<file path="config.mk">
export PLATFORM = asap7
export DESIGN_NAME = sys_init_seq
export DESIGN_NICKNAME = d
export VERILOG_FILES = /design/src/rtl/sys_init_seq.sv
export SDC_FILE = /design/constraint.sdc
export NUM_CORES = 1
export LEC_CHECK = 0
export BUFFER_PORTS_ARGS = -buffer_cell BUFx2_ASAP7_75t_R
export CORE_ASPECT_RATIO = 0.8
export CORE_MARGIN = 1.2
export CORE_UTILIZATION = 60
export CORNER = WC
export CTS_CLUSTER_SIZE = 40
export DETAILED_ROUTE_END_ITERATION = 7
export PLACE_DENSITY = 0.93
export SLEW_MARGIN = 30
export SYNTH_ARGS = -nofsm -noshare
export SYNTH_HDL_FRONTEND = slang
export SYNTH_SLANG_ARGS = --single-unit
</file>
<file path="constraint.sdc">
# times in ps, capacitances in fF
create_clock -name clk -period 610 [get_ports clk]
set_clock_uncertainty 15 [all_clocks]
set_input_delay 122 -clock clk [delete_from_list [all_inputs] [get_ports clk]]
set_output_delay 122 -clock clk [all_outputs]
set_load 1 [all_outputs]
</file>
<file path="src/rtl/sys_init_seq.sv">
// rtl/sys_init_seq.sv - launches N init sub-blocks (parallel or in order) and watches each for timeout
// Optional feature macro: SYS_INIT_RETRY_EN (re-launch timed-out channels up to MAX_RETRY times).
module sys_init_seq #(
  parameter int unsigned NUM_CH      = 4,
  parameter int unsigned TIMEOUT_W   = 24,
  parameter int unsigned TIMEOUT_CYC = 24'd10_000_000,
  parameter int unsigned SEQ_MODE    = 0,
  parameter int unsigned MAX_RETRY   = 2,
  localparam int unsigned CH_W       = (NUM_CH > 1) ? $clog2(NUM_CH) : 1
`ifdef SYS_INIT_RETRY_EN
  , localparam int unsigned RC_W     = (MAX_RETRY > 0) ? $clog2(MAX_RETRY + 1) : 1
`endif
) (
  input  logic              clk,
  input  logic              reset,
  input  logic              start,
  input  logic [NUM_CH-1:0] ch_en,
  output logic [NUM_CH-1:0] ch_start,
  input  logic [NUM_CH-1:0] ch_done,
  output logic              busy,
  output logic              done,
  output logic              error,
  output logic [NUM_CH-1:0] err_mask,
  output logic [CH_W-1:0]   cur_ch
`ifdef SYS_INIT_RETRY_EN
  , output logic [RC_W-1:0] retry_cnt
`endif
);

  typedef enum logic [2:0] {S_IDLE, S_LAUNCH, S_WAIT, S_DONE, S_FAIL} state_t;

  localparam logic [TIMEOUT_W-1:0] TO_LAST = TIMEOUT_W'(TIMEOUT_CYC - 1);

  state_t               state, state_n;
  logic [NUM_CH-1:0]    en_q, en_n, done_q, done_q_n, err_n, start_n;
  logic [NUM_CH-1:0]    target, done_new, pending;
  logic [CH_W-1:0]      cur_n;
  logic [TIMEOUT_W-1:0] timer, timer_n;
  logic                 done_n, error_n;
`ifdef SYS_INIT_RETRY_EN
  logic [RC_W-1:0]      retry_n;
`endif

  function automatic logic [CH_W-1:0] lowest(input logic [NUM_CH-1:0] m);
    logic [CH_W-1:0] idx;
    idx = '0;
    for (int i = int'(NUM_CH) - 1; i >= 0; i--)
      if (m[i]) idx = CH_W'(i);
    return idx;
  endfunction

  // Channel selection for a phase: every channel in parallel mode, only cur_ch in sequential mode.
  function automatic logic [NUM_CH-1:0] sel(input logic [CH_W-1:0] idx);
    return (SEQ_MODE != 0) ? (NUM_CH'(1) << idx) : '1;
  endfunction

  assign busy = (state != S_IDLE);

  always_comb begin
    state_n  = state;
    en_n     = en_q;
    done_q_n = done_q;
    err_n    = err_mask;
    cur_n    = cur_ch;
    start_n  = '0;
    timer_n  = timer;
    done_n   = done;
    error_n  = error;
`ifdef SYS_INIT_RETRY_EN
    retry_n  = retry_cnt;
`endif
    target   = en_q & sel(cur_ch);
    done_new = done_q | (ch_done & target);
    pending  = target & ~done_new;

    case (state)
      S_IDLE: begin
        if (start) begin
          en_n     = ch_en;
          done_q_n = '0;
          err_n    = '0;
          done_n   = 1'b0;
          error_n  = 1'b0;
          if (SEQ_MODE != 0) cur_n = lowest(ch_en);
          start_n  = ch_en & sel(cur_n);
`ifdef SYS_INIT_RETRY_EN
          retry_n  = '0;
`endif
          state_n  = S_LAUNCH;
        end
      end
      S_LAUNCH: begin
        timer_n = '0;
        state_n = S_WAIT;
      end
      S_WAIT: begin
        done_q_n = done_new;
        if (timer != {TIMEOUT_W{1'b1}}) timer_n = timer + 1'b1;
        // Completion is tested first so it wins over a same-cycle timeout.
        if (pending == '0) begin
          if ((SEQ_MODE != 0) && ((en_q & ~done_new) != '0)) begin
            cur_n   = lowest(en_q & ~done_new);
            start_n = en_q & sel(cur_n);
`ifdef SYS_INIT_RETRY_EN
            retry_n = '0;
`endif
            state_n = S_LAUNCH;
          end else begin
            state_n = S_DONE;
          end
        end else if (timer == TO_LAST) begin
`ifdef SYS_INIT_RETRY_EN
          if (retry_cnt < RC_W'(MAX_RETRY)) begin
            retry_n = retry_cnt + 1'b1;
            start_n = pending;
            state_n = S_LAUNCH;
          end else begin
            err_n   = err_mask | pending;
            state_n = S_FAIL;
          end
`else
          err_n   = err_mask | pending;
          state_n = S_FAIL;
`endif
        end
      end
      S_DONE: begin
        done_n  = 1'b1;
        state_n = S_IDLE;
      end
      S_FAIL: begin
        error_n = 1'b1;
        state_n = S_IDLE;
      end
      default: state_n = S_IDLE;
    endcase
  end

  always_ff @(posedge clk or posedge reset) begin
    if (reset) begin
      state     <= S_IDLE;
      en_q      <= '0;
      done_q    <= '0;
      err_mask  <= '0;
      cur_ch    <= '0;
      ch_start  <= '0;
      timer     <= '0;
      done      <= 1'b0;
      error     <= 1'b0;
`ifdef SYS_INIT_RETRY_EN
      retry_cnt <= '0;
`endif
    end else begin
      state     <= state_n;
      en_q      <= en_n;
      done_q    <= done_q_n;
      err_mask  <= err_n;
      cur_ch    <= cur_n;
      ch_start  <= start_n;
      timer     <= timer_n;
      done      <= done_n;
      error     <= error_n;
`ifdef SYS_INIT_RETRY_EN
      retry_cnt <= retry_n;
`endif
    end
  end

endmodule

</file>
<file path="asap7_excerpts/config.mk">
# Excerpt of asap7/config.mk
# The design's config.mk overrides what is set with ?=.
export DONT_USE_CELLS          = *x1p*_ASAP7* *xp*_ASAP7*
export DONT_USE_CELLS          += SDF* ICG*
export PLACE_DENSITY ?= 0.60
export MIN_ROUTING_LAYER       ?= M2
export MIN_CLK_ROUTING_LAYER   ?= M4
export MAX_ROUTING_LAYER       ?= M7
</file>
<file path="asap7_excerpts/tech.lef">
# Excerpt of asap7/lef/asap7_tech_1x_201209.lef
LAYER M1
  TYPE ROUTING ;
  DIRECTION VERTICAL ;
  PITCH 0.036 ;
  WIDTH 0.018 ;
END M1
LAYER M2
  TYPE ROUTING ;
  DIRECTION HORIZONTAL ;
  WIDTH 0.018 ;
  PITCH 0.045 0.036 ;
END M2
LAYER M3
  TYPE ROUTING ;
  DIRECTION VERTICAL ;
  PITCH 0.036 ;
  WIDTH 0.018 ;
END M3
LAYER M4
  TYPE ROUTING ;
  DIRECTION HORIZONTAL ;
  PITCH 0.048 ;
  WIDTH 0.024 ;
END M4
LAYER M5
  TYPE ROUTING ;
  DIRECTION VERTICAL ;
  PITCH 0.048 ;
  WIDTH 0.024 ;
END M5
LAYER M6
  TYPE ROUTING ;
  DIRECTION HORIZONTAL ;
  PITCH 0.064 ;
  WIDTH 0.032 ;
END M6
LAYER M7
  TYPE ROUTING ;
  DIRECTION VERTICAL ;
  PITCH 0.064 ;
  WIDTH 0.032 ;
  TYPE ROUTING ;
  DIRECTION VERTICAL ;
END M7
# Excerpt of asap7/lef/asap7sc7p5t_28_R_1x_220121a.lef
SITE asap7sc7p5t
  CLASS CORE ;
  SIZE 0.054 BY 0.270 ;
END asap7sc7p5t
</file>
<file path="asap7_excerpts/setRC.tcl">
# Excerpt of asap7/setRC.tcl
# kohm/um and fF/um, for estimates until the routed wires are extracted.
set_layer_rc -layer M2 -resistance 4.62311E-02 -capacitance 1.84542E-01
set_layer_rc -layer M3 -resistance 3.63251E-02 -capacitance 1.53955E-01
set_layer_rc -layer M4 -resistance 2.03083E-02 -capacitance 1.89434E-01
set_layer_rc -layer M5 -resistance 1.93005E-02 -capacitance 1.71593E-01
set_layer_rc -layer M6 -resistance 1.18619E-02 -capacitance 1.76146E-01
set_layer_rc -layer M7 -resistance 1.25311E-02 -capacitance 1.47030E-01
set_wire_rc -signal -resistance 3.23151E-02 -capacitance 1.73323E-01
set_wire_rc -clock -resistance 5.13971E-02 -capacitance 1.44549E-01
</file>
<file path="asap7_excerpts/cells.lib">
/* Parts of the Liberty data used for synthesis and timing (excerpt, values as in the source). It
   holds, for a selection of cell families, the type with the most total area after synthesis of the
   first run. It also covers part of the worst setup path after layout of the first run. Delay
   tables are given for some arcs of that path, cut to the rows and columns near its slews and
   loads. Where several tables fit an arc's edges, the slowest sets its delay; tables that set no
   delay on this path are left out. The other tables are samples, cut to their first index points.
   All files have the units and conditions of the first. Other cells, attributes and tables are
   omitted. */
/* asap7/lib/NLDM/asap7sc7p5t_INVBUF_RVT_SS_nldm_220122.lib.gz */
library (asap7sc7p5t_INVBUF_RVT_SS_nldm_211120) {
  delay_model : table_lookup;
  capacitive_load_unit (1,ff);
  leakage_power_unit : "1pW";
  time_unit : "1ps";
  voltage_unit : "1V";
  nom_temperature : 100;
  nom_voltage : 0.63;
  operating_conditions (PVT_0P63V_100C) {
    process : 1;
    temperature : 100;
    voltage : 0.63;
  }
  cell (BUFx2_ASAP7_75t_R) {
    area : 0.0729;
    leakage_power () {
      value : 1885.9;
    }
    pin (Y) {
      direction : output;
      function : "A";
      max_capacitance : 92.16;
    }
    pin (A) {
      direction : input;
      capacitance : 0.5065;
      rise_capacitance : 0.5065;
      fall_capacitance : 0.506375;
    }
  }
  cell (INVx1_ASAP7_75t_R) {
    area : 0.04374;
    leakage_power () {
      value : 707.158;
    }
    pin (Y) {
      direction : output;
      function : "!A";
      max_capacitance : 46.08;
    }
    pin (A) {
      direction : input;
      capacitance : 0.578766;
      rise_capacitance : 0.578766;
      fall_capacitance : 0.578112;
    }
  }
}
/* asap7/lib/NLDM/asap7sc7p5t_OA_RVT_SS_nldm_211120.lib.gz */
library (asap7sc7p5t_OA_RVT_SS_nldm_211120) {
  lu_table_template (delay_template_7x7_x1) {
    variable_1 : input_net_transition;
    variable_2 : total_output_net_capacitance;
  }
  cell (OA211x2_ASAP7_75t_R) {
    area : 0.11664;
    pin (Y) {
      direction : output;
      function : "(A1 * B * C) + (A2 * B * C)";
      max_capacitance : 92.16;
      timing () {
        related_pin : "C";
        timing_sense : positive_unate;
        timing_type : combinational;
        when : "(A1 * A2 * B)";
        cell_fall (delay_template_7x7_x1) {
          index_1 ("80, 160, 320");
          index_2 ("1.44, 2.88");
          values ( \
            "82.7357, 88.9136", \
            "109.168, 115.834", \
            "146.833, 154.321" \
          );
        }
      }
    }
    pin (A1) {
      direction : input;
      capacitance : 0.452518;
      rise_capacitance : 0.450054;
      fall_capacitance : 0.452518;
    }
    pin (A2) {
      direction : input;
      capacitance : 0.481403;
      rise_capacitance : 0.481403;
      fall_capacitance : 0.480953;
    }
    pin (B) {
      direction : input;
      capacitance : 0.364942;
      rise_capacitance : 0.364942;
      fall_capacitance : 0.359935;
    }
    pin (C) {
      direction : input;
      capacitance : 0.375156;
      rise_capacitance : 0.375156;
      fall_capacitance : 0.368269;
    }
  }
  cell (OAI22x1_ASAP7_75t_R) {
    area : 0.1458;
    pin (Y) {
      direction : output;
      function : "(!A1 * !A2) + (!B1 * !B2)";
      max_capacitance : 46.08;
      timing () {
        related_pin : "B1";
        timing_sense : negative_unate;
        timing_type : combinational;
        when : "(A1 * A2 * !B2)";
        cell_rise (delay_template_7x7_x1) {
          index_1 ("20, 40, 80");
          index_2 ("0.72, 1.44");
          values ( \
            "21.4183, 26.0464", \
            "25.8588, 31.0012", \
            "32.1424, 38.3522" \
          );
        }
      }
    }
    pin (A1) {
      direction : input;
      capacitance : 0.986373;
      rise_capacitance : 0.978498;
      fall_capacitance : 0.986373;
    }
    pin (A2) {
      direction : input;
      capacitance : 1.12479;
      rise_capacitance : 1.12479;
      fall_capacitance : 1.12278;
    }
    pin (B1) {
      direction : input;
      capacitance : 0.900174;
      rise_capacitance : 0.900174;
      fall_capacitance : 0.897666;
    }
    pin (B2) {
      direction : input;
      capacitance : 1.03847;
      rise_capacitance : 1.03847;
      fall_capacitance : 1.02743;
    }
  }
}
/* asap7/lib/NLDM/asap7sc7p5t_SEQ_RVT_SS_nldm_220123.lib */
library (asap7sc7p5t_SEQ_RVT_SS_nldm_220123) {
  lu_table_template (delay_template_7x7) {
    variable_1 : input_net_transition;
    variable_2 : total_output_net_capacitance;
  }
  power_lut_template (passive_power_template_7x1) {
    variable_1 : input_transition_time;
  }
  cell (DFFASRHQNx1_ASAP7_75t_R) {
    area : 0.37908;
    leakage_power () {
      value : 4004.39;
    }
    pin (QN) {
      direction : output;
      function : "IQN";
      max_capacitance : 46.08;
      timing () {
        related_pin : "CLK";
        timing_sense : non_unate;
        timing_type : rising_edge;
        cell_fall (delay_template_7x7) {
          index_1 ("20, 40, 80");
          index_2 ("2.88, 5.76, 11.52");
          values ( \
            "109.433, 129.978, 162.66", \
            "116.347, 136.878, 169.595", \
            "127.4, 147.952, 180.674" \
          );
        }
      }
    }
    pin (CLK) {
      direction : input;
      capacitance : 0.433982;
      rise_capacitance : 0.433982;
      fall_capacitance : 0.433396;
      internal_power () {
        when : "(!D * !RESETN * !SETN * !QN)";
        rise_power (passive_power_template_7x1) {
          index_1 ("5, 10, 20");
          values ( \
            "0.212268, 0.210696, 0.208206" \
          );
        }
      }
    }
    pin (D) {
      direction : input;
      capacitance : 0.527811;
      rise_capacitance : 0.527811;
      fall_capacitance : 0.521693;
    }
    pin (RESETN) {
      direction : input;
      capacitance : 0.704025;
      rise_capacitance : 0.704025;
      fall_capacitance : 0.701066;
    }
    pin (SETN) {
      direction : input;
      capacitance : 1.02641;
      rise_capacitance : 1.02641;
      fall_capacitance : 1.0259;
    }
    ff (IQN,IQNN) {
      clear : "!SETN";
      clocked_on : "CLK";
      next_state : "!D";
      preset : "!RESETN";
    }
  }
}
/* asap7/lib/NLDM/asap7sc7p5t_SIMPLE_RVT_SS_nldm_211120.lib.gz */
library (asap7sc7p5t_SIMPLE_RVT_SS_nldm_211120) {
  lu_table_template (delay_template_7x7_x1) {
    variable_1 : input_net_transition;
    variable_2 : total_output_net_capacitance;
  }
  cell (AND3x1_ASAP7_75t_R) {
    area : 0.08748;
    leakage_power () {
      value : 1507.8;
    }
    pin (Y) {
      direction : output;
      function : "(A * B * C)";
      max_capacitance : 46.08;
    }
    pin (A) {
      direction : input;
      capacitance : 0.548668;
      rise_capacitance : 0.547046;
      fall_capacitance : 0.548668;
    }
    pin (B) {
      direction : input;
      capacitance : 0.511133;
      rise_capacitance : 0.511133;
      fall_capacitance : 0.501984;
    }
    pin (C) {
      direction : input;
      capacitance : 0.510343;
      rise_capacitance : 0.510343;
      fall_capacitance : 0.499426;
    }
  }
  cell (NOR2x1_ASAP7_75t_R) {
    area : 0.08748;
    leakage_power () {
      value : 1352.53;
    }
    pin (Y) {
      direction : output;
      function : "(!A * !B)";
      max_capacitance : 46.08;
    }
    pin (A) {
      direction : input;
      capacitance : 0.940205;
      rise_capacitance : 0.913092;
      fall_capacitance : 0.940205;
    }
    pin (B) {
      direction : input;
      capacitance : 0.955654;
      rise_capacitance : 0.955654;
      fall_capacitance : 0.953931;
    }
  }
  cell (OR2x2_ASAP7_75t_R) {
    area : 0.08748;
    pin (Y) {
      direction : output;
      function : "(A) + (B)";
      max_capacitance : 92.16;
      timing () {
        related_pin : "B";
        timing_sense : positive_unate;
        timing_type : combinational;
        cell_fall (delay_template_7x7_x1) {
          index_1 ("20, 40");
          index_2 ("2.88, 5.76");
          values ( \
            "44.0292, 52.6406", \
            "50.2291, 58.7949" \
          );
        }
      }
    }
    pin (A) {
      direction : input;
      capacitance : 0.473034;
      rise_capacitance : 0.464643;
      fall_capacitance : 0.473034;
    }
    pin (B) {
      direction : input;
      capacitance : 0.486821;
      rise_capacitance : 0.486821;
      fall_capacitance : 0.485815;
    }
  }
  cell (OR4x1_ASAP7_75t_R) {
    area : 0.10206;
    pin (Y) {
      direction : output;
      function : "(A) + (B) + (C) + (D)";
      max_capacitance : 46.08;
      timing () {
        related_pin : "B";
        timing_sense : positive_unate;
        timing_type : combinational;
        cell_fall (delay_template_7x7_x1) {
          index_1 ("40, 80, 160");
          index_2 ("1.44, 2.88");
          values ( \
            "66.5584, 76.6712", \
            "74.5163, 84.7357", \
            "86.1476, 96.8014" \
          );
        }
      }
    }
    pin (A) {
      direction : input;
      capacitance : 0.553988;
      rise_capacitance : 0.553988;
      fall_capacitance : 0.55117;
    }
    pin (B) {
      direction : input;
      capacitance : 0.50988;
      rise_capacitance : 0.503481;
      fall_capacitance : 0.50988;
    }
    pin (C) {
      direction : input;
      capacitance : 0.505853;
      rise_capacitance : 0.497947;
      fall_capacitance : 0.505853;
    }
    pin (D) {
      direction : input;
      capacitance : 0.524946;
      rise_capacitance : 0.515291;
      fall_capacitance : 0.524946;
    }
  }
}
</file>
# Word-level counts from Yosys, hierarchy flattened
# Index checks and enable logic that the tools add are counted.
# classes
eq_ne,11
n_mux,16
n_bitwise,5
reduce_logical,14
add_sub_neg,1
# op_table
cell,count
$pmux 24 s2,1
$add 24x1->24 const B,1
$eq 24x24->1 const B,1
$mux 24,1
$ne 24x24->1 const B,1
$mux 4,5
$pmux 4 s2,2
$reduce_and 2->1,6
$mux 3,3
$pmux 3 s3,1
$and 4x4->4,2
$ne 2x2->1 const B,4
$or 4x4->4,2
$reduce_bool 2->1,4
$eq 3x2->1 const B,2
$logic_not 4->1,1
$not 4->4,1
$pmux 1 s2,2
$reduce_and 4->1,1
$eq 3x1->1 const B,1
$eq 3x3->1 const B,1
$logic_not 3->1,1
$ne 3x3->1 const B,1
$reduce_bool 3->1,1
$mux 1,1
# word_totals
input_bits,11
wordCells,55
output_inout_bits,13
ff_bits,45

# Logic depth before layout (Yosys ltp)
# Gate-level depths: netlist of the first run.
# logic_depth
ltp_word,8
ltp_mapped,7

# Least setup slack after synthesis of the first run
# Ideal clock, no wire load.
# synth_timing
path_kind,register to register
start,register timer[3]
end,register timer[5]
path_stages_with_launch,8
path_buffers,2
required_ps,554.1
synth_period_minus_slack_ps,495.2
path_slack_ps,114.8
arrival_ps,439.4
path_cell_list,DFFASRHQNx1 OR4x1 BUFx6f OR2x2 OR5x1 BUFx6f OA211x2 OAI22x1
# synth_between
elab_chain_len,3
word_cells_on_any_way,6
# synth_lines
element,line_no,text
start: declaration,38,"logic [TIMEOUT_W-1:0] timer, timer_n;"
start signal: assignment,160,timer <= timer_n;
$add 24x1->24 / $ne 24x24->1 (equally long branches),98,if (timer != {TIMEOUT_W{1'b1}}) timer_n = timer + 1'b1;
$mux 24 / $ne 2x2->1 (equally long branches),--,
$pmux 24 s2 / $reduce_and 2->1 (equally long branches),--,
# Several ways; a longest one is shown, not always the timed one. The select of a mux whose other input is x is not followed.
# A chain may end at the register's enable or synchronous reset.

# Final worst setup path of the first run
# layout_timing
start,register timer[17]
end,register timer[5]
# layout_between
elab_chain_len,3
# layout_lines
element,line_no
$ne 24x24->1,98
$ne 2x2->1 (no source line),--
$reduce_and 2->1 (no source line),--
# Every way passes these cells.

# The excerpt's cells in the synthesized netlist of the first run
# synth_cell_usage
cell_type,count,area_um2
DFFASRHQNx1,45,17.059
INVx1,44,1.925
BUFx2,23,1.677
AND3x1,17,1.487
NOR2x1,16,1.400
OA211x2,10,1.166
OAI22x1,8,1.166
OR2x2,10,0.875
OR4x1,8,0.816
types not in the excerpt (26),115,12.860
all cells,296,40.430

# Worst setup path after layout of the first run, arc by arc
# Loads are pin plus wire capacitance. Wire resistance can move a delay away from a plain table lookup.
# layout_launch
path_kind,register to register
launch_clk_at_ps,84.4
# layout_arcs
cell_type,pins,edges,wire_delay_in_ps,input_transition_ps,output_load_fF,cell_delay_ps
DFFASRHQNx1,CLK -> QN,rise -> fall,0.0,64.1,4.24,132.5
OR4x1,B -> Y,fall -> fall,0.2,75.8,1.69,75.4
OR2x2,B -> Y,fall -> fall,0.2,33.8,3.33,49.5
OR5x1,B -> Y,fall -> fall,0.2,27.5,8.91,120.2
OA211x2,C -> Y,fall -> fall,1.2,112.9,0.94,91.4
OAI22x1,B1 -> Y,fall -> rise,0.1,23.6,0.65,21.8
# layout_path_end
arrival_ps,577.0
required_ps,647.2
path_slack_ps,70.1

==> flow_summary_export.csv, run 1 <==
group,metric,value,unit
outcome,outcome,"finished clean",
detailed_routing,wl_m3,405,um
critical_path,required,647,ps
clock_tree,hold_buffers,0,
hold_path,holdPathStages,2,
place,dp_cells,394,
sta,worst_pin_slew,179,ps
detailed_routing,drt-vias-per-instance,7.66,
power,p_per_area,4840,nW/um2
clock_tree,cts_tree,"built",
power,switching_share,0.439,
critical_path,cp.arrival,577,ps
clock_tree,clock_latency,85,ps
hold_path,min_from,"ch_en[1]",
power,pwr-share-comb,0.498,
clock_tree,cts_buffer_depth,2,
floorplan,fp.dieW,11.6,um
floorplan,pin_count,24,
detailed_routing,drt_iter0_drc,101,
grt,use_m4,0.0261,
power,p_switching,0.0000947,W
clock_tree,h-tree-depth,2,
synthesis,synth.area.top_cells,"DFFASRHQNx1 42%, INVx1 4.8%, BUFx2 4.1%",
detailed_routing,ant_nets,0,
synthesis,syn_area,40.4,um2
clock_tree,root_buffer,"BUFx2",
grt,gr-usage-m2,0.213,
critical_path,r2r-start,"timer[17]",
clock_tree,clk_pin_slew,64,ps
synthesis,syn_area_per_cell,0.137,um2
power,internal-power,0.000120,W
detailed_routing,via_count,3081,
sta,slew_violations,0,
sta,finalSetupTns,0,ps
critical_path,end_kind,"flop",
synthesis,ys_types,35,
synthesis,yosys.area.top_type,"DFFASRHQNx1",
detailed_routing,wl,819,um
grt,gr-usage-m3,0.181,
synthesis,seq_area_frac_synth,0.422,
power,power_frac_seq,0.341,
critical_path,ff2ff_path_depth,5,
critical_path,ff2ff_setup_slack,70,ps
grt,grt-ovfl-total,0,
synthesis,synth_top_area_share,0.422,
critical_path,worstReg2RegEnd,"timer[5]",
sta,relSlewSlack,0.442,
sta,period_share,0.885,
grt,top_usage_layer,"M2",
finish,stdcell_area,44.6,um2
power,p_leak,412,nW
floorplan,initial_core_util,0.631,
finish,antenna_cells,0,
grt,grt_pass1_vias,2808,
critical_path,cp_max_fo,10,
finish,fin_nets,360,
finish,final_cell_mix,"45 x DFFASRHQNx1, 45 x TIEHIx1, 43 x INVx1",
sta,fmaxAchievable,1.85,GHz
run,drv_cap,0,
place,gp_congestion,0.616,
synthesis,yosys_warnings,1,
place,post-place-ws,85.9,ps
sta,rsz0062_at_grt,"no",
floorplan,rows,26,
detailed_routing,drc,0,
clock_tree,cts.sinks,45,
finish,syn_to_final_growth,10.2,%
critical_path,critical_path_class,"reg -> reg",
synthesis,synth-seq-cells,45,
sta,hold_violations,0,
sta,setup_violations,0,
detailed_routing,wl_m4,120,um
floorplan,core-area,64.1,um2
place,io_buffers,21,
floorplan,dieArea,113,um2
finish,fin_cells,402,
place,detailed_place_hpwl,620,um
synthesis,syn_inst,296,
clock_tree,cts_setup_buffers,0,
sta,worst_slack,70.1,ps
hold_path,hold_class,"in -> reg",
grt,grt_pass1_wl,1350,um
detailed_routing,wl_per_cell,2.04,um
power,p_clk_frac,0.161,
finish,drive_gt1_frac,0.254,
floorplan,die_h,9.74,um
place,place_area,43.9,um2
detailed_routing,wl_m2,273,um
power,report.power.total,0.000216,W
power,irDropWorstVdd,2.27,mV
clock_tree,cts.repair.resized,0,
grt,groute.usage.overall,0.0899,
grt,grt_max_degree,40,
critical_path,critPathLaunchType,"flop",
sta,min_period,540,ps
detailed_routing,dr.pass1.iters,4,
hold_path,holdPathEnd,"ch_start[1]",
clock_tree,cts_buffers,5,
worst max-delay path, stage by stage, from the launching register on:
cell         delay, ps
DFFASRHQNx1        133
OR4x1               75
OR2x2               50
OR5x1              120
OA211x2             91
OAI22x1             22
Yosys cell counts:
| library cell | number |
|---|---|
| AOI211x1 | 1 |
| AO221x1 | 6 |
| NOR3x1 | 3 |
| NAND2x2 | 1 |
| OR4x1 | 8 |
| DFFASRHQNx1 | 45 |
| OR3x2 | 1 |
| AO31x2 | 2 |
| OA22x2 | 4 |
| AND2x2 | 12 |
| TIEHIx1 | 1 |
| INVx1 | 44 |
| OR3x1 | 14 |
| OR5x1 | 2 |
| AO211x2 | 1 |
| OR2x2 | 10 |
| AOI21x1 | 5 |
| OA21x2 | 8 |
| BUFx3 | 2 |
| AND5x1 | 3 |
| BUFx2 | 23 |
| OAI21x1 | 3 |
| OAI22x1 | 8 |
| OA211x2 | 10 |
| TIELOx1 | 1 |
| AND3x1 | 17 |
| AND4x1 | 14 |
| NOR2x1 | 16 |
| BUFx6f | 2 |
| OA31x2 | 2 |
| NAND2x1 | 10 |
| OA33x2 | 1 |
| AO32x1 | 7 |
| NAND3x1 | 2 |
| AO21x1 | 7 |
worst max-delay path by stage:
| stage | endpoint | startpoint | depth (start not counted) | slack [ps] |
|---|---|---|---|---|
| 5_1_grt | timer[5] | timer[17] | 5 | 58 |
| 4_1_cts | timer[5] | timer[17] | 5 | 72 |
| 3_3_place_gp | timer[5] | timer[17] | 5 | 93 |
| 3_5_place_dp | timer[18] | timer[17] | 5 | 86 |
| 2_1_floorplan | timer[5] | timer[3] | 7 | 115 |
| 6_report | timer[5] | timer[17] | 5 | 70 |
registers in the layout, summed over array words and instances, names as in the netlist:
name	cells
ch_start	4
timer	24
done	1
done_q	4
err_mask	4
en_q	4
error	1
state	3
per-stage QoR:
step | hold slack (ps) | util
2_1_floorplan | 71.6 | -
6_report | 33.2 | 0.695
4_1_cts | 32.1 | 0.695
3_3_place_gp | 75.9 | 0.684
5_1_grt | 28.3 | 0.695
3_5_place_dp | 77.6 | 0.685
area by class of cell:
type / instances / area (um2)
Multi-Input combinational cell: 178 / 19.2
Sequential cell: 45 / 17.1
Inverter: 44 / 1.95
Clock inverter: 2 / 0.160
Tap cell: 52 / 1.52
Tie cell: 47 / 2.06
Clock buffer: 6 / 0.539
Timing Repair Buffer: 28 / 2.06
Fill cell: 309 / 19.5
logic make-up after synthesis:
kind of cell,Yosys count,synth area share
other cells,2,0.00216
flops,45,0.422
compound gates,65,0.208
simple gates,113,0.267
buf+inv,71,0.101
power by group through the flow:
| stage | sequential, W | combinational, W | clock, W |
|---|---|---|---|
| floorplan | 0.0000722 | 0.000101 | 0 |
| global placement | 0.0000745 | 0.000103 | 0 |
| detailed placement | 0.0000752 | 0.000106 | 0 |
| CTS | 0.0000735 | 0.000106 | 0.0000350 |
| global route | 0.0000743 | 0.000113 | 0.0000365 |
| finish | 0.0000735 | 0.000107 | 0.0000346 |
layer usage:
metal / part of all wire / vias to the layer above
M1: - / 1091
M2: 0.33 / 1652
M3: 0.49 / 305
M4: 0.15 / 33
M5: 0.023 / 0
M6: 0 / 0
M7: 0 / -
(Power assumes the default switching activity.)
==> inputs of run 2 (changes only) <==
- CELL_PAD_IN_SITES_DETAIL_PLACEMENT: unset -> 1
- CELL_PAD_IN_SITES_GLOBAL_PLACEMENT: unset -> 2
- CORE_UTILIZATION: 60 -> 41
- PLACE_DENSITY: 0.93 -> 0.94
==> run 2 against run 1 <==
  * Via count decreased by 2.7%
  * Routed wire length increased by 9.8%
  * Combinational power about the same
  * Register-to-register slack improved by 7 ps
  * Sequential share of layout area decreased by 0.52 points
  * Hold slack improved by 10 ps
  * Critical endpoint is now timer[18]
  * Sequential power about the same
  * Largest power group unchanged
  * Clock power increased by 16%
==> flow_summary_export.csv, run 2 (synthesis results as in run 1) <==
group,metric,value,unit
detailed_routing,drt-vias-per-instance,7.21,
critical_path,cp_max_fo,10,
critical_path,cpPeakStageDelay,129,ps
finish,fillers,638,
detailed_routing,drc,0,
sta,period_share,0.873,
critical_path,cpMaxStageDelayCell,"DFFASRHQNx1",
floorplan,dieArea,152,um2
critical_path,r2r-start,"timer[15]",
sta,hold_violations,0,
clock_tree,h-tree-depth,2,
critical_path,worstReg2RegEnd,"timer[18]",
clock_tree,cts_buffers,5,
power,p_per_area,4920,nW/um2
hold_path,hold_class,"in -> reg",
finish,seq_area,17.1,um2
floorplan,fp.dieW,13.5,um
detailed_routing,wl,899,um
critical_path,crit_chain,"OR4x1 -> OR2x2 -> OR5x1 -> OA211x2 -> OAI22x1",
grt,grt_pass1_wl,1450,um
critical_path,ff2ff_path_depth,5,
finish,fin_nets,362,
sta,fmaxAchievable,1.88,GHz
detailed_routing,via_count,2999,
floorplan,die_h,11.3,um
clock_tree,cts_buffer_depth,2,
place,place_area,44.3,um2
floorplan,core-area,95.2,um2
place,post-place-ws,81.3,ps
place,detailed_place_hpwl,685,um
power,p_leak,417,nW
finish,multi_input_area,19.2,um2
grt,grt-ovfl-total,0,
clock_tree,cts_tree,"built",
critical_path,end_kind,"flop",
finish,antenna_cells,0,
outcome,outcome,"finished clean",
sta,rsz0062_at_grt,"no",
critical_path,required,649,ps
detailed_routing,ant_nets,0,
sta,setup_violations,0,
detailed_routing,drt_iter0_drc,104,
detailed_routing,dr.pass1.iters,4,
clock_tree,cts_setup_buffers,0,
floorplan,initial_core_util,0.425,
critical_path,worstSetupEndpoint,"timer[18]",
place,gp_congestion,0.586,
grt,groute.usage.overall,0.0748,
grt,grt_max_degree,26,
run,drv_cap,0,
critical_path,cp.arrival,572,ps
critical_path,crit_start,"timer[15]",
grt,grt_pass1_vias,2760,
sta,relSlewSlack,0.458,
sta,finalSetupTns,0,ps
clock_tree,clock_latency,83,ps
finish,final_cell_mix,"45 x DFFASRHQNx1, 45 x TIEHIx1, 43 x INVx1",
floorplan,pin_count,24,
critical_path,ff2ff_setup_slack,77,ps
clock_tree,root_buffer,"BUFx4",
place,io_buffers,21,
clock_tree,cts.repair.resized,0,
critical_path,critical_path_class,"reg -> reg",
floorplan,rows,32,
finish,stdcell_area,45.2,um2
finish,syn_to_final_growth,11.7,%
clock_tree,cts.sinks,45,
sta,min_period,533,ps
finish,regMostFlops,"timer",
clock_tree,hold_buffers,0,
sta,slew_violations,0,
power,report.power.total,0.000222,W
sta,worst_slack,77.3,ps
critical_path,critPathLaunchType,"flop",
sta,worst_pin_slew,173,ps
finish,largest_register_ffs,24,
clock_tree,clk_pin_slew,39,ps
power,irDropWorstVdd,2.53,mV
detailed_routing,wl_per_cell,2.16,um
finish,drive_gt1_frac,0.259,
-- run 2: cell count changes in the layout (fill, tap and decap cells not counted), sizes merged --
cell,change
BUF,+3
INV,-1
-- run 2: final cells by class --
cell class,instances,area share
Inverter,44,0.0429
Timing Repair Buffer,30,0.0487
Multi-Input combinational cell,178,0.425
Clock buffer,7,0.0168
Clock inverter,1,0.00161
Sequential cell,45,0.378
Tie cell,47,0.0455
Tap cell,64,0.0413
-- run 2: power breakdown --
part	internal, W	switching, W
clock	0.0000177	0.0000223
sequential	0.0000636	0.00000984
combinational	0.0000452	0.0000632
-- run 2: critical path: cells and delay by family (launching register included) --
kind,cells,cell delay (ps)
AOI/OAI and AO/OA,2,114
and+or+nand+nor,3,242
DFF,1,129
-- run 2: how the worst min path moves through the flow --
stage | from | to | slack (ps) | cells past startpoint
finish | ch_en[1] | ch_start[1] | 43 | 2
global route | ch_en[2] | ch_start[2] | 38 | 2
CTS | ch_en[2] | ch_start[2] | 42 | 2
detailed placement | timer[5] | timer[5] | 79 | 1
global placement | timer[5] | timer[5] | 76 | 1
floorplan | timer[5] | timer[5] | 72 | 1
-- run 2: layer usage --
| layer | part of all wire | vias to the layer above | GRT usage | wire [um] |
|---|---|---|---|---|
| M7 | 0 | - | 0 | 0 |
| M6 | 0 | 0 | 0 | 0 |
| M5 | 0.030 | 2 | 0.0176 | 27 |
| M4 | 0.086 | 29 | 0.0186 | 77 |
| M3 | 0.46 | 189 | 0.139 | 412 |
| M2 | 0.42 | 1684 | 0.190 | 381 |
| M1 | - | 1095 | - | - |
-- run 2: through the flow --
step | hold slack, ps | utilization | instances
after global placement | 76.4 | 0.466 | 408
after CTS | 41.5 | 0.475 | 416
after floorplan | 71.6 | - | 341
after detailed placement | 78.8 | 0.466 | 408
after global routing | 38.1 | 0.475 | 416
final | 43.1 | 0.475 | 416
==> inputs of run 3 (changes only) <==
- RECOVER_POWER: unset -> 100
==> run 3 against run 2 <==
  * The run now ends with max-slew violations unresolved
  * First-iteration DRC count grew 5.8%
  * Sequential power is essentially flat
  * Design area shrank 0.23%
  * Clock power is essentially flat
  * Critical endpoint is now timer[5]
==> flow_summary_export.csv, run 3 (synthesis results as in run 1) <==
group,metric,value,unit
outcome,violations,"max-slew violations",
clock_tree,cts_buffers,5,
grt,gr-usage-m3,0.139,
clock_tree,hold_buffers,0,
clock_tree,clk_pin_slew,39,ps
floorplan,rows,32,
sta,worst_pin_slew,338,ps
detailed_routing,wl_per_cell,2.16,um
power,p_leak,415,nW
grt,grt_pass1_vias,2760,
grt,use_m4,0.0186,
floorplan,die_h,11.3,um
clock_tree,cts_setup_buffers,0,
critical_path,critPathLaunchType,"flop",
place,gp_congestion,0.586,
critical_path,end_kind,"flop",
grt,grt_max_degree,26,
run,drv_cap,0,
critical_path,critical_path_class,"reg -> reg",
grt,gr-usage-m2,0.190,
clock_tree,cts.repair.resized,0,
detailed_routing,ant_nets,0,
floorplan,fp.dieW,13.5,um
sta,setup_violations,0,
detailed_routing,via_count,2992,
sta,period_share,0.891,
sta,relSlewSlack,-0.0553,
floorplan,core-area,95.2,um2
finish,largest_register_ffs,24,
detailed_routing,wl,899,um
critical_path,required,671,ps
detailed_routing,drt-vias-per-instance,7.19,
power,p_per_area,4920,nW/um2
clock_tree,cts.sinks,45,
floorplan,dieArea,152,um2
sta,min_period,544,ps
grt,grt-ovfl-total,0,
sta,hold_ws,43.3,ps
outcome,outcome,"complete, but fails checks",
grt,top_usage_layer,"M2",
place,detailed_place_hpwl,685,um
floorplan,pin_count,24,
finish,drive_gt1_frac,0.250,
clock_tree,clock_latency,84,ps
finish,final_cell_mix,"45 x DFFASRHQNx1, 45 x TIEHIx1, 44 x INVx1",
grt,groute.usage.overall,0.0748,
sta,finalSetupTns,0,ps
sta,slew_violations,26,
sta,rsz0062_at_grt,"no",
hold_path,hold_class,"in -> reg",
grt,grt_pass1_wl,1450,um
place,io_buffers,21,
finish,antenna_cells,0,
detailed_routing,drt_iter0_drc,110,
critical_path,cp_max_fo,7,
clock_tree,h-tree-depth,2,
clock_tree,cts_tree,"built",
clock_tree,root_buffer,"BUFx4",
critical_path,cp.arrival,605,ps
floorplan,initial_core_util,0.425,
detailed_routing,drc,0,
sta,fmaxAchievable,1.84,GHz
finish,syn_to_final_growth,11.5,%
finish,regMostFlops,"timer",
power,irDropWorstVdd,2.53,mV
clock_tree,cts_buffer_depth,2,
sta,hold_violations,0,
detailed_routing,dr.pass1.iters,4,
finish,fin_nets,362,
run 3: per-stage QoR:
stage               utilization  area (um2)  power [W]  std cells  worst slack, ps
finish                    0.473        45.1   0.000222        416             66.3
global route              0.473        45.1   0.000232        416             53.7
CTS                       0.475        45.2   0.000223        416             79.6
detailed placement        0.466        44.3   0.000184        408             81.3
global placement          0.466        44.3   0.000181        408             88.5
floorplan                     -        42.4   0.000173        341              115
run 3: final timing paths:
check / to / slack, ps / startpoint / depth (start not counted)
setup / recovery: timer[5] / 66 / timer[3] / 6
hold / removal: ch_start[1] / 43 / ch_en[1] / 2
setup reg to reg: timer[5] / 66 / timer[3] / 6
hold reg to reg: timer[5] / 77 / timer[5] / 1
max in group asynchronous: state[2] / 271 / reset / 3
min in group asynchronous: err_mask[0] / 109 / reset / 2
run 3: power breakdown:
| part | switching [W] | leakage [nW] | internal [W] |
|---|---|---|---|
| sequential | 0.00000983 | 88.9 | 0.0000636 |
| combinational | 0.0000629 | 313 | 0.0000449 |
| clock | 0.0000223 | 13.6 | 0.0000177 |
run 3: worst max-delay path, stage by stage, from the launching register on:
cell and delay [ps]:
DFFASRHQNx1 122, OR4x1 74, BUFx2 54, OR3x1 60, OR3x1 77, NAND2x1 92, OAI22x1 39
run 3: layer usage:
layer | share of wire | vias to the layer above | wire length (um)
M5 | 0.030 | 2 | 27
M6 | 0 | 0 | 0
M1 | - | 1095 | -
M3 | 0.46 | 195 | 414
M4 | 0.088 | 29 | 79
M2 | 0.42 | 1671 | 377
M7 | 0 | - | 0
run 3: area by class of cell:
cell class | count | area, um2
clock buffers | 7 | 0.758
clock inverters | 1 | 0.0729
fillers | 641 | 50.1
inverters | 44 | 1.92
multi-input cells | 178 | 19.1
flip-flops and latches | 45 | 17.1
well taps | 64 | 1.87
tie cells | 47 | 2.06
repair buffers | 30 | 2.19
